**config.mk**
```make
export PLATFORM = asap7
export DESIGN_NAME = mul_seq_ctrl
export DESIGN_NICKNAME = d
export VERILOG_FILES = /design/src/rtl/mul_seq_ctrl_pkg.sv /design/src/rtl/mul_shift_add_dp.sv /design/src/rtl/mul_seq_ctrl.sv
export SDC_FILE = /design/constraint.sdc
export NUM_CORES = 1
export LEC_CHECK = 0
export BUFFER_PORTS_ARGS = -buffer_cell BUFx2_ASAP7_75t_R
export CAP_MARGIN = 20
export CORE_MARGIN = 1.5
export CORE_UTILIZATION = 45
export CORNER = BC
export CTS_CLUSTER_DIAMETER = 8
export DETAILED_ROUTE_END_ITERATION = 8
export GPL_ROUTABILITY_DRIVEN = 0
export PLACE_DENSITY = 0.79
export SYNTH_ARGS = -nofsm -noshare
export SYNTH_HDL_FRONTEND = slang
export SYNTH_SLANG_ARGS = --single-unit
```
**constraint.sdc**
```tcl
# times in ps, capacitances in fF
create_clock -name clk_i -period 280 [get_ports clk_i]
set_clock_uncertainty 15 [all_clocks]
set_input_delay 14 -clock clk_i [delete_from_list [all_inputs] [get_ports clk_i]]
set_output_delay 14 -clock clk_i [all_outputs]
set_load 2 [all_outputs]
```
**src/rtl/mul_seq_ctrl_pkg.sv**
```systemverilog
// Shared definitions for the multi-cycle multiply sequencer: ALU control
// codes, FSM state encoding and a small decode helper.
package mul_seq_ctrl_pkg;

  localparam logic [3:0] ALUCTRL_AND = 4'b0000;
  localparam logic [3:0] ALUCTRL_OR  = 4'b0001;
  localparam logic [3:0] ALUCTRL_ADD = 4'b0010;
  localparam logic [3:0] ALUCTRL_SUB = 4'b0110;
  localparam logic [3:0] ALUCTRL_SLT = 4'b0111;
  localparam logic [3:0] ALUCTRL_MUL = 4'b1100;

  typedef enum logic [1:0] {
    ST_IDLE = 2'd0,
    ST_RUN  = 2'd1,
    ST_DONE = 2'd2
  } state_t;

  function automatic logic is_mul(input logic [3:0] ctrl);
    return (ctrl == ALUCTRL_MUL);
  endfunction

endpackage

```
**src/rtl/mul_shift_add_dp.sv**
```systemverilog
// Shift-add multiply datapath: operand/accumulator/iteration registers with
// load and step controls, reporting early-exit and last-iteration flags.
module mul_shift_add_dp
  import mul_seq_ctrl_pkg::*;
#(
  parameter int DATA_W = 32,
  parameter int CNT_W  = 6
) (
  input  logic              clk,
  input  logic              rst_n,
  input  logic              load,
  input  logic              step,
  input  logic [DATA_W-1:0] src1,
  input  logic [DATA_W-1:0] src2,
  output logic              b_zero,
  output logic              cnt_last,
  output logic [DATA_W-1:0] acc_next
);

  localparam logic [CNT_W-1:0] CNT_LAST = CNT_W'(DATA_W - 1);
  localparam logic [CNT_W-1:0] CNT_ONE  = CNT_W'(1);

  logic [DATA_W-1:0] a_r;
  logic [DATA_W-1:0] b_r;
  logic [DATA_W-1:0] acc_r;
  logic [CNT_W-1:0]  cnt_r;

  // Accumulator value after the current step (wraps modulo 2^DATA_W)
  always_comb begin
    acc_next = acc_r;
    if (b_r[0]) begin
      acc_next = acc_r + a_r;
    end else begin
      acc_next = acc_r;
    end
  end

  // b_zero looks ahead: true when B becomes zero after this step's shift
  assign b_zero   = (b_r[DATA_W-1:1] == {(DATA_W-1){1'b0}});
  assign cnt_last = (cnt_r == CNT_LAST);

  // Operand, accumulator and counter registers
  always_ff @(posedge clk or negedge rst_n) begin
    if (!rst_n) begin
      a_r   <= {DATA_W{1'b0}};
      b_r   <= {DATA_W{1'b0}};
      acc_r <= {DATA_W{1'b0}};
      cnt_r <= {CNT_W{1'b0}};
    end else if (load) begin
      a_r   <= src1;
      b_r   <= src2;
      acc_r <= {DATA_W{1'b0}};
      cnt_r <= {CNT_W{1'b0}};
    end else if (step) begin
      acc_r <= acc_next;
      a_r   <= {a_r[DATA_W-2:0], 1'b0};
      b_r   <= {1'b0, b_r[DATA_W-1:1]};
      cnt_r <= cnt_r + CNT_ONE;
    end else begin
      a_r   <= a_r;
      b_r   <= b_r;
      acc_r <= acc_r;
      cnt_r <= cnt_r;
    end
  end

endmodule

```
**src/rtl/mul_seq_ctrl.sv**
```systemverilog
// Multi-cycle multiply sequencer: accepts ALU multiply requests, stalls the
// CPU while the shift-add datapath iterates, then pulses done with the result.
module mul_seq_ctrl
  import mul_seq_ctrl_pkg::*;
#(
  parameter int DATA_W = 32,
  parameter int CNT_W  = 6
) (
  input  logic              clk_i,
  input  logic              rst_i,
  input  logic              start_i,
  input  logic [3:0]        ctrl_i,
  input  logic [DATA_W-1:0] src1_i,
  input  logic [DATA_W-1:0] src2_i,
  input  logic              flush_i,
  output logic              stall_o,
  output logic              busy_o,
  output logic              done_o,
  output logic [DATA_W-1:0] result_o
);

  state_t            state_r;
  logic              busy_r;
  logic              done_r;
  logic [DATA_W-1:0] result_r;

  logic              accept_s;
  logic              zero_op_s;
  logic              step_s;
  logic              b_zero_s;
  logic              cnt_last_s;
  logic [DATA_W-1:0] acc_next_s;

  assign accept_s  = (state_r == ST_IDLE) && start_i && is_mul(ctrl_i) && !flush_i;
  assign zero_op_s = (src1_i == {DATA_W{1'b0}}) || (src2_i == {DATA_W{1'b0}});
  assign step_s    = (state_r == ST_RUN) && !flush_i;

  // Stall is combinational so the CPU holds the PC in the accept cycle itself
  assign stall_o  = rst_i && !flush_i && (accept_s || (state_r == ST_RUN));
  assign busy_o   = busy_r;
  assign done_o   = done_r;
  assign result_o = result_r;

  mul_shift_add_dp #(
    .DATA_W (DATA_W),
    .CNT_W  (CNT_W)
  ) u_dp (
    .clk      (clk_i),
    .rst_n    (rst_i),
    .load     (accept_s),
    .step     (step_s),
    .src1     (src1_i),
    .src2     (src2_i),
    .b_zero   (b_zero_s),
    .cnt_last (cnt_last_s),
    .acc_next (acc_next_s)
  );

  // Sequencer FSM; busy/done/result are registered on the transition edge
  always_ff @(posedge clk_i or negedge rst_i) begin
    if (!rst_i) begin
      state_r  <= ST_IDLE;
      busy_r   <= 1'b0;
      done_r   <= 1'b0;
      result_r <= {DATA_W{1'b0}};
    end else if (flush_i) begin
      state_r <= ST_IDLE;
      busy_r  <= 1'b0;
      done_r  <= 1'b0;
    end else begin
      case (state_r)
        ST_IDLE: begin
          done_r <= 1'b0;
          if (accept_s && zero_op_s) begin
            state_r  <= ST_DONE;
            busy_r   <= 1'b0;
            done_r   <= 1'b1;
            result_r <= {DATA_W{1'b0}};
          end else if (accept_s) begin
            state_r <= ST_RUN;
            busy_r  <= 1'b1;
          end else begin
            state_r <= ST_IDLE;
            busy_r  <= 1'b0;
          end
        end
        ST_RUN: begin
          if (b_zero_s || cnt_last_s) begin
            state_r  <= ST_DONE;
            busy_r   <= 1'b0;
            done_r   <= 1'b1;
            result_r <= acc_next_s;
          end else begin
            state_r <= ST_RUN;
            busy_r  <= 1'b1;
            done_r  <= 1'b0;
          end
        end
        ST_DONE: begin
          state_r <= ST_IDLE;
          busy_r  <= 1'b0;
          done_r  <= 1'b0;
        end
        default: begin
          state_r <= ST_IDLE;
          busy_r  <= 1'b0;
          done_r  <= 1'b0;
        end
      endcase
    end
  end

endmodule

```
Word-level counts from Yosys, hierarchy flattened
Index checks and enable logic that the tools add are counted.
{"block": "word_totals", "regBits": 138, "in_bits": 72, "output_inout_bits": 35, "word_cells": 60}
{"block": "op_classes", "addsub": 2, "n_eq_ne": 5, "muxes": 26, "n_bitwise": 1, "reduce_logical": 18}
{"op": "32-bit 2-to-1 mux", "count": 9}
{"op": "32-bit logical NOT", "count": 2}
{"op": "32-bit case mux with 2 select lines", "count": 1}
{"op": "32-bit adder", "count": 1}
{"op": "31-bit logical NOT", "count": 1}
{"op": "6-bit 2-to-1 mux", "count": 2}
{"op": "1-bit 2-to-1 mux", "count": 8}
{"op": "1-bit logical AND", "count": 7}
{"op": "6-bit by 1-bit adder with 6-bit output (second input constant)", "count": 1}
{"op": "6-bit by 5-bit == test with 1-bit output (second input constant)", "count": 1}
{"op": "2-bit 2-to-1 mux", "count": 3}
{"op": "4-bit == test (second input constant)", "count": 1}
{"op": "2-bit by 1-bit inequality test with 1-bit output (second input constant)", "count": 2}
{"op": "1-bit case mux with 2 select lines", "count": 2}
{"op": "2-bit case mux with 2 select lines", "count": 1}
{"op": "4-bit AND reduction", "count": 1}
{"op": "2-bit nonzero test", "count": 2}
{"op": "1-bit logical OR", "count": 3}
{"op": "2-bit by 1-bit == test with 1-bit output (second input constant)", "count": 1}
{"op": "2-bit logical NOT", "count": 1}
{"op": "1-bit logical NOT", "count": 1}
{"op": "1-bit inverter", "count": 1}

Longest topological paths before layout
Gate-level depths: netlist of run 1.
{"block": "logic_depth", "ltp_word": 8, "depth_mapped": 11}

Cells and area by module
Synthesis of run 1 repeated with hierarchy kept, for this count alone.
{"block": "unflattened", "cells_unflattened": 1159, "hier_area_um2": 153.017}
{"module": "mul_shift_add_dp", "n_inst": 1, "cells_each": 894, "area_per_inst_um2": 120.518, "seq_area_each_um2": 38.666}
{"module": "mul_seq_ctrl", "n_inst": 1, "cells_each": 265, "area_per_inst_um2": 32.499, "seq_area_each_um2": 12.889}

Worst setup path after synthesis of run 1
OpenSTA, ideal clock, no wires.
{"block": "synth_timing", "path_kind": "register -> register", "start": "register u_dp.a_r[0]", "end": "register result_r[24] (netlist: result_o[24])", "t_arrival_ps": 278.0, "required_time_ps": 250.1, "path_slack_ps": -27.9, "stages_incl_launch_ff": 12, "n_path_buf": 0, "period_less_slack_ps": 307.9, "path_cell_list": "DFFASRHQNx1 > NOR2x1 > FAx1 > MAJx2 > OA211x2 > OR4x1 > AO211x2 > AO21x1 > AO21x1 > AO21x2 > XOR2x2 > AO32x1"}
{"block": "synth_between", "elab_chain_len": 4}
{"element": "start, declared", "line": "mul_shift_add_dp.sv:23", "rtl": "logic [DATA_W-1:0] a_r;"}
{"element": "start signal, assigned", "line": "mul_shift_add_dp.sv:45", "rtl": "a_r <= {DATA_W{1'b0}};"}
{"element": "start signal, assigned", "line": "mul_shift_add_dp.sv:50", "rtl": "a_r <= src1;"}
{"element": "start signal, assigned", "line": "mul_shift_add_dp.sv:56", "rtl": "a_r <= {a_r[DATA_W-2:0], 1'b0};"}
{"element": "32-bit adder", "line": "mul_shift_add_dp.sv:32", "rtl": "acc_next = acc_r + a_r;"}
{"element": "32-bit 2-to-1 mux", "line": "mul_shift_add_dp.sv:31", "rtl": "if (b_r[0]) begin"}
{"element": "32-bit 2-to-1 mux", "line": "mul_seq_ctrl.sv:88", "rtl": "if (b_zero_s || cnt_last_s) begin"}
{"element": "32-bit case mux with 2 select lines", "line": "mul_seq_ctrl.sv:71", "rtl": "case (state_r)"}
{"element": "end signal, assigned", "line": "mul_seq_ctrl.sv:65", "rtl": "result_r <= {DATA_W{1'b0}};"}
{"element": "end signal, assigned", "line": "mul_seq_ctrl.sv:78", "rtl": "result_r <= {DATA_W{1'b0}};"}
{"element": "end signal, assigned", "line": "mul_seq_ctrl.sv:92", "rtl": "result_r <= acc_next_s;"}
{"element": "end, declared", "line": "mul_seq_ctrl.sv:25", "rtl": "logic [DATA_W-1:0] result_r;"}
Every way passes these cells. The select of a mux whose other input is x is not followed.
A chain may end at the register's enable or synchronous reset.

Worst setup path in the final report of run 1
{"block": "layout_timing", "start": "register u_dp.acc_r[0]", "end": "register result_r[24] (netlist: result_o[24])"}
{"block": "layout_between", "elab_chain_len": 4}
{"element": "start, declared", "line": "mul_shift_add_dp.sv:25", "rtl": "logic [DATA_W-1:0] acc_r;"}
{"element": "start signal, assigned", "line": "mul_shift_add_dp.sv:47", "rtl": "acc_r <= {DATA_W{1'b0}};"}
{"element": "start signal, assigned", "line": "mul_shift_add_dp.sv:52", "rtl": "acc_r <= {DATA_W{1'b0}};"}
{"element": "start signal, assigned", "line": "mul_shift_add_dp.sv:55", "rtl": "acc_r <= acc_next;"}
{"element": "32-bit adder", "line": "mul_shift_add_dp.sv:32"}
{"element": "32-bit 2-to-1 mux", "line": "mul_shift_add_dp.sv:31"}
{"element": "32-bit 2-to-1 mux", "line": "mul_seq_ctrl.sv:88"}
{"element": "32-bit case mux with 2 select lines", "line": "mul_seq_ctrl.sv:71"}
Every way passes these cells. The select of a mux whose other input is x is not followed.

==> results.toml, run 1 <==
[sta]
fmax_mhz = 3250
rsz0062_at_grt = "yes"
finalMaxSlewViolations = 0
fin_crit_sh_pct = 110
period_needed_ps = 308
hold_violations = 0
max_slew_margin_pct = 52.1
worst_pin_slew_ps = 153
setup_viol = 38
fin_ws_ps = -27.8

[cts]
cts_root_buffer = "BUFx4"
htreeDepth = 4
cts.path.max_buffers = 2
cts.reportedPaths.clkPinSlew_ps = 13
numCtsBuffers = 17
clk_latency_ps = 64
cts_tree = "done"
clock-sinks = 136

[setup_path]
crit_arrival_ps = 340
start_kind = "flop"
reg2reg_slack_ps = -28
worstPathRequired_ps = 313
critical_path.cell_chain = "NOR2x1 > FAx1 > MAJx2 > OA211x2 > OR4x1 > AO211x2 > AO21x1 > AO21x1 > AO21x2 > XOR2x2 > AO32x1"
crit_type = "flop to flop"
crit_slowest_cell = "DFFASRHQNx1"
critPathMostFrequentCell = "AO21x1"
r2r-end = "result_o[24]"
crit_path_max_fanout = 3
r2r-start = "u_dp.acc_r[0]"
worstRegToRegCells = 11
critPathMaxStageDelay_ps = 46
end_kind = "flop"

[floorplan]
start_util_pct = 46.0
core_area_sq_um = 303
die_width_um = 20.6
dieArea_sq_um = 425
rows = 64
dieHeight_um = 20.6
ioPinCount = 107

[logic_synthesis]
synthesis.area_sq_um = 140
yosys.area.top_type = "DFFASRHQNx1"
synth_most_common_cell = "DFFASRHQNx1"
synth_area_leaders = "DFFASRHQNx1, AO21x1, AO22x1"
ys_ff_latch = 136
yosys.area.top_type_share_pct = 37.0
syn_inst = 1001
ys_top_cells_by_count = "DFFASRHQNx1, INVx1, AO21x1"
ys_seq_area_share_pct = 37.0
synth_cell_types = 48
synthArstFlopShare_pct = 100
syn_avg_cell_area_sq_um = 0.139
ys.flop_type = "DFFASRHQNx1"
yosysWarnings = 1

[worst_hold_path]
hold_end = "u_dp.a_r[21]"
holdPathStages = 6
hold_path.class = "primary input to flop"
worstHoldStart = "src1_i[21]"

[placement]
placed_cell_area_sq_um = 162
place_ws_ps = -32.0
dp_hpwl_um = 2530
portBuffers = 106

[routing]
num_vias = 12503
drtIter0Drc = 247
wl_um = 3910
drt-pass1-iter-count = 5
wl_m2_um = 1220
detail-route-antenna-nets = 0
wl_m3_um = 2020
wl_m4_um = 511
drc = 0
vias_per_cell = 7.28
routedWlPerCell_um = 2.27

[grt]
grt_use_total_pct = 11.0
grt_pass1_wl_um = 6030
grt_max_degree = 77
grt_pass1_vias = 11572
grt_overflow = 0

[layout]
final_nets = 1650
design_area_sq_um = 188
drive_above_1_share_pct = 47.9
fin_util_pct = 62.0
diodes = 0
syn_to_final_growth_pct = 34.7

[power]
vdd_ir_drop_max_mv = 7.36
power_density_mw_per_mm2 = 19700
finalPower_mw = 3.69
leakage_nw = 115

[status]
violations = "setup timing"
status = "finished, violations left"

[flow_run]
drv.max_cap_violation_count = 0
through the flow:
step | hold WS [ps] | instances | setup TNS [ps]
6_report | 2.15 | 1718 | -479
5_1_grt | 0.132 | 1718 | -727
4_1_cts | 0.00742 | 1708 | -509
3_5_place_dp | 0.0512 | 1406 | -573
3_3_place_gp | -0.123 | 1406 | -473
2_1_floorplan | -17.9 | 1136 | -292
layout make-up:
class,instances,area (sq um)
Multi-Input combinational cell,675,77.9
Clock inverter,12,1.30
Tie cell,136,5.95
Clock buffer,20,3.91
Tap cell,128,3.73
Fill cell,1349,115
Sequential cell,136,51.6
Timing Repair Buffer,490,38.2
Inverter,121,5.32
worst max-delay path: cells and delay by family, from the launching register on:
family	cells	cell delay, ps
XOR/XNOR	1	24
flip-flops	1	46
adder cells (fa/ha/maj)	2	43
AND/OR/NAND/NOR	2	45
AO/OA/AOI/OAI	6	119
timing repair:
item	CTS	global route
pin swaps	53	33
setup buffers	8	10
cloned	1	0
endpoints found under the hold margin	207	1
setup endpoints to repair	42	49
gates resized for setup	4	6
hold buffers	261	1
worst max-delay path by stage:
stage | start | to | slack (ps) | cells past startpoint
2_1_floorplan | u_dp.a_r[0] | result_o[24] | -28 | 11
5_1_grt | u_dp.a_r[1] | u_dp.acc_r[26] | -35 | 11
3_5_place_dp | u_dp.a_r[1] | u_dp.acc_r[26] | -32 | 11
6_report | u_dp.acc_r[0] | result_o[24] | -28 | 11
4_1_cts | u_dp.acc_r[0] | u_dp.acc_r[26] | -29 | 11
3_3_place_gp | u_dp.a_r[1] | u_dp.acc_r[26] | -28 | 11
state kept, by name, indices dropped and copies added, names as in the netlist:
| register | flops |
|---|---|
| u_dp.cnt_r | 6 |
| done_o | 1 |
| state_r | 1 |
| u_dp.b_r | 32 |
| u_dp.a_r | 32 |
| result_o | 32 |
| u_dp.acc_r | 32 |
per-layer routing:
layer	vias up	share of wire, %	global-route usage, %
M1	4521	-	-
M2	6801	31	23.8
M3	1046	52	23.4
M4	135	13	2.96
M5	0	4.0	3.28
M6	0	0	0
M7	-	0	0
cells in the final DEF, fill, tap and decap left out, types with 8 or more instances in the layout:
cell type    synthesis  routed
BUFx2               53     369
AO21x2               5      11
OR5x1               10      10
AO221x1              9       9
OR4x1               19      19
BUFx3               12     110
DFFASRHQNx1        136     136
BUFx6f               1      12
OR2x2               27      27
XNOR2x2             34      34
OAI22x1             21      21
AO22x1              65      65
AO32x1              14      14
AND2x2              40      39
INVx1              120     119
OR3x1               39      39
XOR2x2              28      28
OA21x2              34      34
AOI21x1             12      12
MAJx2               23      23
NOR2x1               9       8
OAI21x1             37      37
BUFx10               0      16
AND3x1              24      23
OA211x2              9       9
TIEHIx1              1     136
AND4x1              11      11
XNOR2x1             11      11
NAND2x1             48      44
AO21x1              98      92
cell families (layout without fill, tap and decap cells):
logic type	Yosys count	in the layout	synth area share [%]
buffers and inverters	189	643	7.60
adders and majority gates	24	24	2.31
and+or+nand+nor	246	246	16.6
AOI/OAI and AO/OA	327	327	27.3
xor gates and xnor gates	78	78	9.13
other	1	136	0.0314
DFF	136	136	37.0
power by group:
part,leakage (nW),internal (mW),total [mW],switching [mW]
Sequential,15.1,0.823,1.01,0.190
Clock,4.54,0.418,0.761,0.343
Combinational,95.2,1.05,1.92,0.871
(Power assumes the default switching activity.)
==> inputs of run 2 (changes only) <==
- ABC_AREA: not set -> 1
- PLACE_DENSITY: 0.79 -> 0.78
==> run 2 against run 1 <==
Effect of this change: the flow finishes with violations (hold timing); non-clock buffer count down 46; die area is 6.6% higher; cell area grew 2.7%; worst setup slack better by 37 ps; critical endpoint is now stall_o; largest power group unchanged.
==> results.toml, run 2 <==
[routing]
wl_m4_um = 458
drt-pass1-iter-count = 4
wl_m2_um = 1280
vias_per_cell = 7.05
drc = 0
routedWlPerCell_um = 2.20
wl_m3_um = 2120
drtIter0Drc = 362
wl_um = 4020
detail-route-antenna-nets = 0
num_vias = 12831

[cts]
postCtsSetupRepairBufs = 0
clock-sinks = 136
cts.reportedPaths.clkPinSlew_ps = 12
cts_root_buffer = "BUFx4"
cts.path.max_buffers = 2
cts_tree = "done"
clk_latency_ps = 65
htreeDepth = 4
numCtsBuffers = 17

[logic_synthesis]
syn_avg_cell_area_sq_um = 0.131
synth_area_leaders = "DFFASRHQNx1, OAI21x1, NOR2x1"
synth_cell_types = 38
yosys.area.top_type_share_pct = 34.3
ys.flop_type = "DFFASRHQNx1"
synthArstFlopShare_pct = 100
synthesis.area_sq_um = 150
syn_inst = 1146
ys_top_cells_by_count = "INVx1, DFFASRHQNx1, NOR2x1"
yosysWarnings = 1
synth_most_common_cell = "INVx1"
ys_ff_latch = 136
ys_seq_area_share_pct = 34.3
yosys.area.top_type = "DFFASRHQNx1"

[setup_path]
r2r-start = "u_dp.acc_r[0]"
end_kind = "output port"
worstRegToRegCells = 11
critical_path.cell_chain = "AND4x1 > AND2x2 > BUFx4f > OA211x2 > BUFx2"
crit_type = "flop to output port"
worst-path-stages = 5
critPathMaxStageDelay_ps = 49
crit_arrival_ps = 242
crit_slowest_cell = "DFFASRHQNx1"
worstPathRequired_ps = 251
reg2reg_slack_ps = 9
start_kind = "flop"
path_buf_inv = 2
r2r-end = "u_dp.acc_r[20]"
critPathTopFamily = "simple AND/OR/NAND/NOR gates"
crit_path_max_fanout = 28

[sta]
fin_crit_sh_pct = 96.9
hold_violations = 3
rsz0062_at_grt = "no"
worst_pin_slew_ps = 161
whs_ps = -3.66
fmax_mhz = 3690
max_slew_margin_pct = 49.7
period_needed_ps = 271
finalSetupTns_ps = 0
fin_ws_ps = 8.75
setup_viol = 0
finalMaxSlewViolations = 0

[floorplan]
start_util_pct = 45.5
ioPinCount = 107
die_width_um = 21.3
core_area_sq_um = 330
rows = 67
dieArea_sq_um = 453
dieHeight_um = 21.3

[layout]
diodes = 0
syn_to_final_growth_pct = 28.4
drive_above_1_share_pct = 36.3
final_cell_mix = "BUFx2, INVx1, DFFASRHQNx1, TIEHIx1, NOR2x1"
final_common_cell = "BUFx2"
final_nets = 1748

[flow_run]
drv.max_cap_violation_count = 0

[grt]
grt_overflow = 0
grt_max_degree = 95
grt_pass1_vias = 11818
grt_pass1_wl_um = 6230
grt_use_total_pct = 10.7

[status]
status = "finished, violations left"
violations = "hold timing"

[power]
vdd_ir_drop_max_mv = 7.27
leakage_nw = 107
finalPower_mw = 4.30
power_density_mw_per_mm2 = 22300

[placement]
portBuffers = 106
place_ws_ps = 14.1
dp_hpwl_um = 2630

[worst_hold_path]
hold_path.class = "primary input to asynchronous set/reset pin"
[run 2: how the worst max path moves through the flow]
stage	from	endpoint	slack (ps)
6_report	state_r[0]	stall_o	9
5_1_grt	u_dp.acc_r[0]	u_dp.acc_r[20]	0.8
4_1_cts	state_r[0]	stall_o	11
3_5_place_dp	u_dp.acc_r[0]	u_dp.acc_r[20]	14
3_3_place_gp	u_dp.acc_r[0]	u_dp.acc_r[20]	18
2_1_floorplan	u_dp.a_r[1]	u_dp.acc_r[20]	21
[run 2: worst register-to-register path, stage delays in order (launching register included)]
cell,delay (ps)
DFFASRHQNx1,50
NOR2x1,18
FAx1,20
INVx1,18
NAND2x1,18
OAI21x1,13
NAND2x1,20
AOI21x1,21
AOI21x1,14
XOR2x2,26
AOI21x1,10
OAI21x1,11
[run 2: power breakdown]
part	switching, mW	internal (mW)	total, mW
Combinational	1.30	1.10	2.40
Sequential	0.256	0.852	1.11
Clock	0.318	0.475	0.793
Total	1.88	2.42	4.30
[run 2: area by class of cell]
cell class	instances	area, sq um
timing repair buffer	444	33.3
multi-input combinational	758	84.9
sequential	136	51.6
tap	134	3.91
inverter	182	8.08
clock buffer	23	4.59
tie	136	5.95
fill	1482	137
clock inverter	8	0.714
[run 2: per-layer routing]
| layer | vias to the layer above | global-route usage [%] | share of wire [%] |
|---|---|---|---|
| M1 | 4711 | - | - |
| M2 | 6935 | 22.0 | 32 |
| M3 | 1026 | 23.5 | 53 |
| M4 | 143 | 2.93 | 11 |
| M5 | 8 | 3.01 | 3.7 |
| M6 | 8 | 0.0682 | 0.050 |
| M7 | - | 0.260 | 0.30 |
[run 2: per-stage QoR]
step	utilization [%]	area (sq um)	instances
floorplan	-	156	1281
global placement	50.3	166	1493
detailed placement	50.3	166	1493
CTS	58.4	193	1821
global route	58.5	193	1821
finish	58.5	193	1821
[run 2: logic make-up after synthesis]
kind of cell    share of synthesized area (%)
other cells                            0.0291
fa+ha+maj                               0.136
compound gates                           24.3
flops                                    34.3
simple gates                             24.0
buf+inv                                  9.22
xor+xnor                                 8.05
[run 2: repair_timing]
| item | CTS | global route |
|---|---|---|
| hold endpoints to repair | 115 | 0 |
| gates resized for setup | 0 | 1 |
| hold buffers | 297 | 0 |
| setup endpoints to repair | 0 | 1 |
==> inputs of run 3 (changes only) <==
- REMOVE_ABC_BUFFERS: not set -> 1
- SKIP_LAST_GASP: not set -> 1
==> run 3 against run 2 <==
Effect of this change: sequential power barely moved; largest cell class unchanged; total power fell by 1.1%; maximum frequency rose by 1.6%; utilization barely moved; the flow now finishes without violations; non-clock buffer count rose by 4; clock power fell by 5.5%; sequential share of layout area barely moved; die area did not move; routed wire length fell by 2.8%; critical endpoint is now u_dp.acc_r[28]; critical path depth rose by 7; hold slack improved by 6.5 ps; cell count rose by 0.27%.
==> results.toml, run 3 (same netlist as run 2, synthesis figures left out) <==
[cts]
cts_root_buffer = "BUFx4"
numCtsBuffers = 17
cts.path.max_buffers = 2
htreeDepth = 4
cts.reportedPaths.clkPinSlew_ps = 12
clock-sinks = 136
cts_tree = "done"
cts_resized = 0
clk_latency_ps = 66

[routing]
wl_m3_um = 2060
drc = 0
vias_per_cell = 6.97
wl_um = 3900
detail-route-antenna-nets = 0
wl_m4_um = 510
num_vias = 12719
drt-pass1-iter-count = 5
routedWlPerCell_um = 2.14
wl_m2_um = 1220
drtIter0Drc = 342

[setup_path]
critPathMaxStageDelay_ps = 43
critPathMostFrequentCell = "NAND2x1"
crit_arrival_ps = 299
crit_path_max_fanout = 4
start_kind = "flop"
crit_slowest_cell = "DFFASRHQNx1"
worstPathRequired_ps = 312
critPathTopFamily = "simple AND/OR/NAND/NOR gates"
crit_type = "flop to flop"
end_kind = "flop"
critical_path.cell_chain = "INVx1 > FAx1 > INVx1 > NAND2x1 > OAI21x1 > NAND2x1 > AOI21x1 > NAND2x1 > NAND3x1 > NAND2x1 > AOI21x1 > OAI21x1"
path_buf_inv = 2

[grt]
grt_overflow = 0
grt_pass1_wl_um = 6130
grt_use_total_pct = 10.5
grt_pass1_vias = 11989
grt_max_degree = 68

[floorplan]
ioPinCount = 107
core_area_sq_um = 330
dieHeight_um = 21.3
dieArea_sq_um = 453
rows = 67
die_width_um = 21.3
start_util_pct = 45.5

[sta]
period_needed_ps = 267
finalMaxSlewViolations = 0
rsz0062_at_grt = "no"
fin_ws_ps = 13.0
whs_ps = 2.85
fmax_mhz = 3750
setup_viol = 0
fin_crit_sh_pct = 95.4
max_slew_margin_pct = 64.9
hold_violations = 0
worst_pin_slew_ps = 112

[placement]
placed_cell_area_sq_um = 166
portBuffers = 106
place_ws_ps = 15.4
dp_hpwl_um = 2650

[layout]
fin_util_pct = 58.5
fillers = 1497
diodes = 0
design_area_sq_um = 193
final_common_cell = "BUFx2"
final_cell_mix = "BUFx2, INVx1, DFFASRHQNx1, TIEHIx1, NOR2x1"
final_nets = 1752
drive_above_1_share_pct = 36.5
syn_to_final_growth_pct = 28.4

[worst_hold_path]
hold_path.class = "primary input to asynchronous set/reset pin"

[status]
status = "finished clean"

[flow_run]
drv.max_cap_violation_count = 0

[power]
power_density_mw_per_mm2 = 22000
leakage_nw = 107
finalPower_mw = 4.25
vdd_ir_drop_max_mv = 6.90
==> run 3: cell types whose count changed in the layout (fill, tap and decap cells not counted) <==
cell and change:
BUFx12 -2, BUFx3 +7, BUFx4f -1, BUFx6f -1, BUFx8 -2, CKINVDCx5p33 +1, INVx4 +2, INVx5 +1
==> run 3: worst paths after layout <==
kind | end | cells after the start | start | slack (ps)
max | u_dp.acc_r[28] | 12 | u_dp.a_r[1] | 13
max reg2reg | u_dp.acc_r[28] | 12 | u_dp.a_r[1] | 13
max in group asynchronous | result_o[0] | 7 | rst_i | 173
min reg2reg | result_o[11] | 1 | result_o[11] | 23
min | result_o[21] | 6 | rst_i | 3
min in group clk_i | state_r[0] | 6 | src1_i[26] | 3
==> run 3: through the flow <==
stage | cells | setup TNS (ps)
2_1_floorplan | 1212 | -19165
3_3_place_gp | 1497 | 0
3_5_place_dp | 1497 | 0
5_1_grt | 1826 | 0
4_1_cts | 1825 | 0
6_report | 1826 | 0
==> run 3: metal layers <==
layer | global-route usage (%) | share of wire, % | vias up
M1 | - | - | 4717
M2 | 21.8 | 31 | 6851
M3 | 23.3 | 53 | 1024
M4 | 3.26 | 13 | 123
M5 | 2.17 | 2.8 | 2
M6 | 0 | 0 | 2
M7 | 0.0992 | 0.077 | -
==> run 3: worst reg2reg max path: stages, from the launching register on <==
cell,delay (ps)
DFFASRHQNx1,43
INVx1,19
FAx1,23
INVx1,17
NAND2x1,18
OAI21x1,13
NAND2x1,20
AOI21x1,21
NAND2x1,17
NAND3x1,9
NAND2x1,12
AOI21x1,11
OAI21x1,12
==> run 3: final cells by class <==
cell class | instances | area (sq um) | share of cell area, %
Multi-Input combinational cell | 758 | 84.9 | 44.0
Sequential cell | 136 | 51.6 | 26.7
Timing Repair Buffer | 448 | 33.6 | 17.4
Inverter | 182 | 8.08 | 4.18
Tie cell | 136 | 5.95 | 3.08
Tap cell | 134 | 3.91 | 2.02
Clock buffer | 20 | 3.85 | 1.99
Clock inverter | 12 | 1.31 | 0.679
==> run 3: report_power, final <==
group	internal (mW)	switching [mW]	total [mW]
Sequential	0.851	0.242	1.09
Clock	0.411	0.337	0.749
Combinational	1.10	1.31	2.41
==> run 3: repair_timing <==
action / CTS / global route
hold buffers: 296 / 0
endpoints found under the hold margin: 205 / 0
endpoints found under the setup margin: 0 / 2
setup buffers: 0 / 1
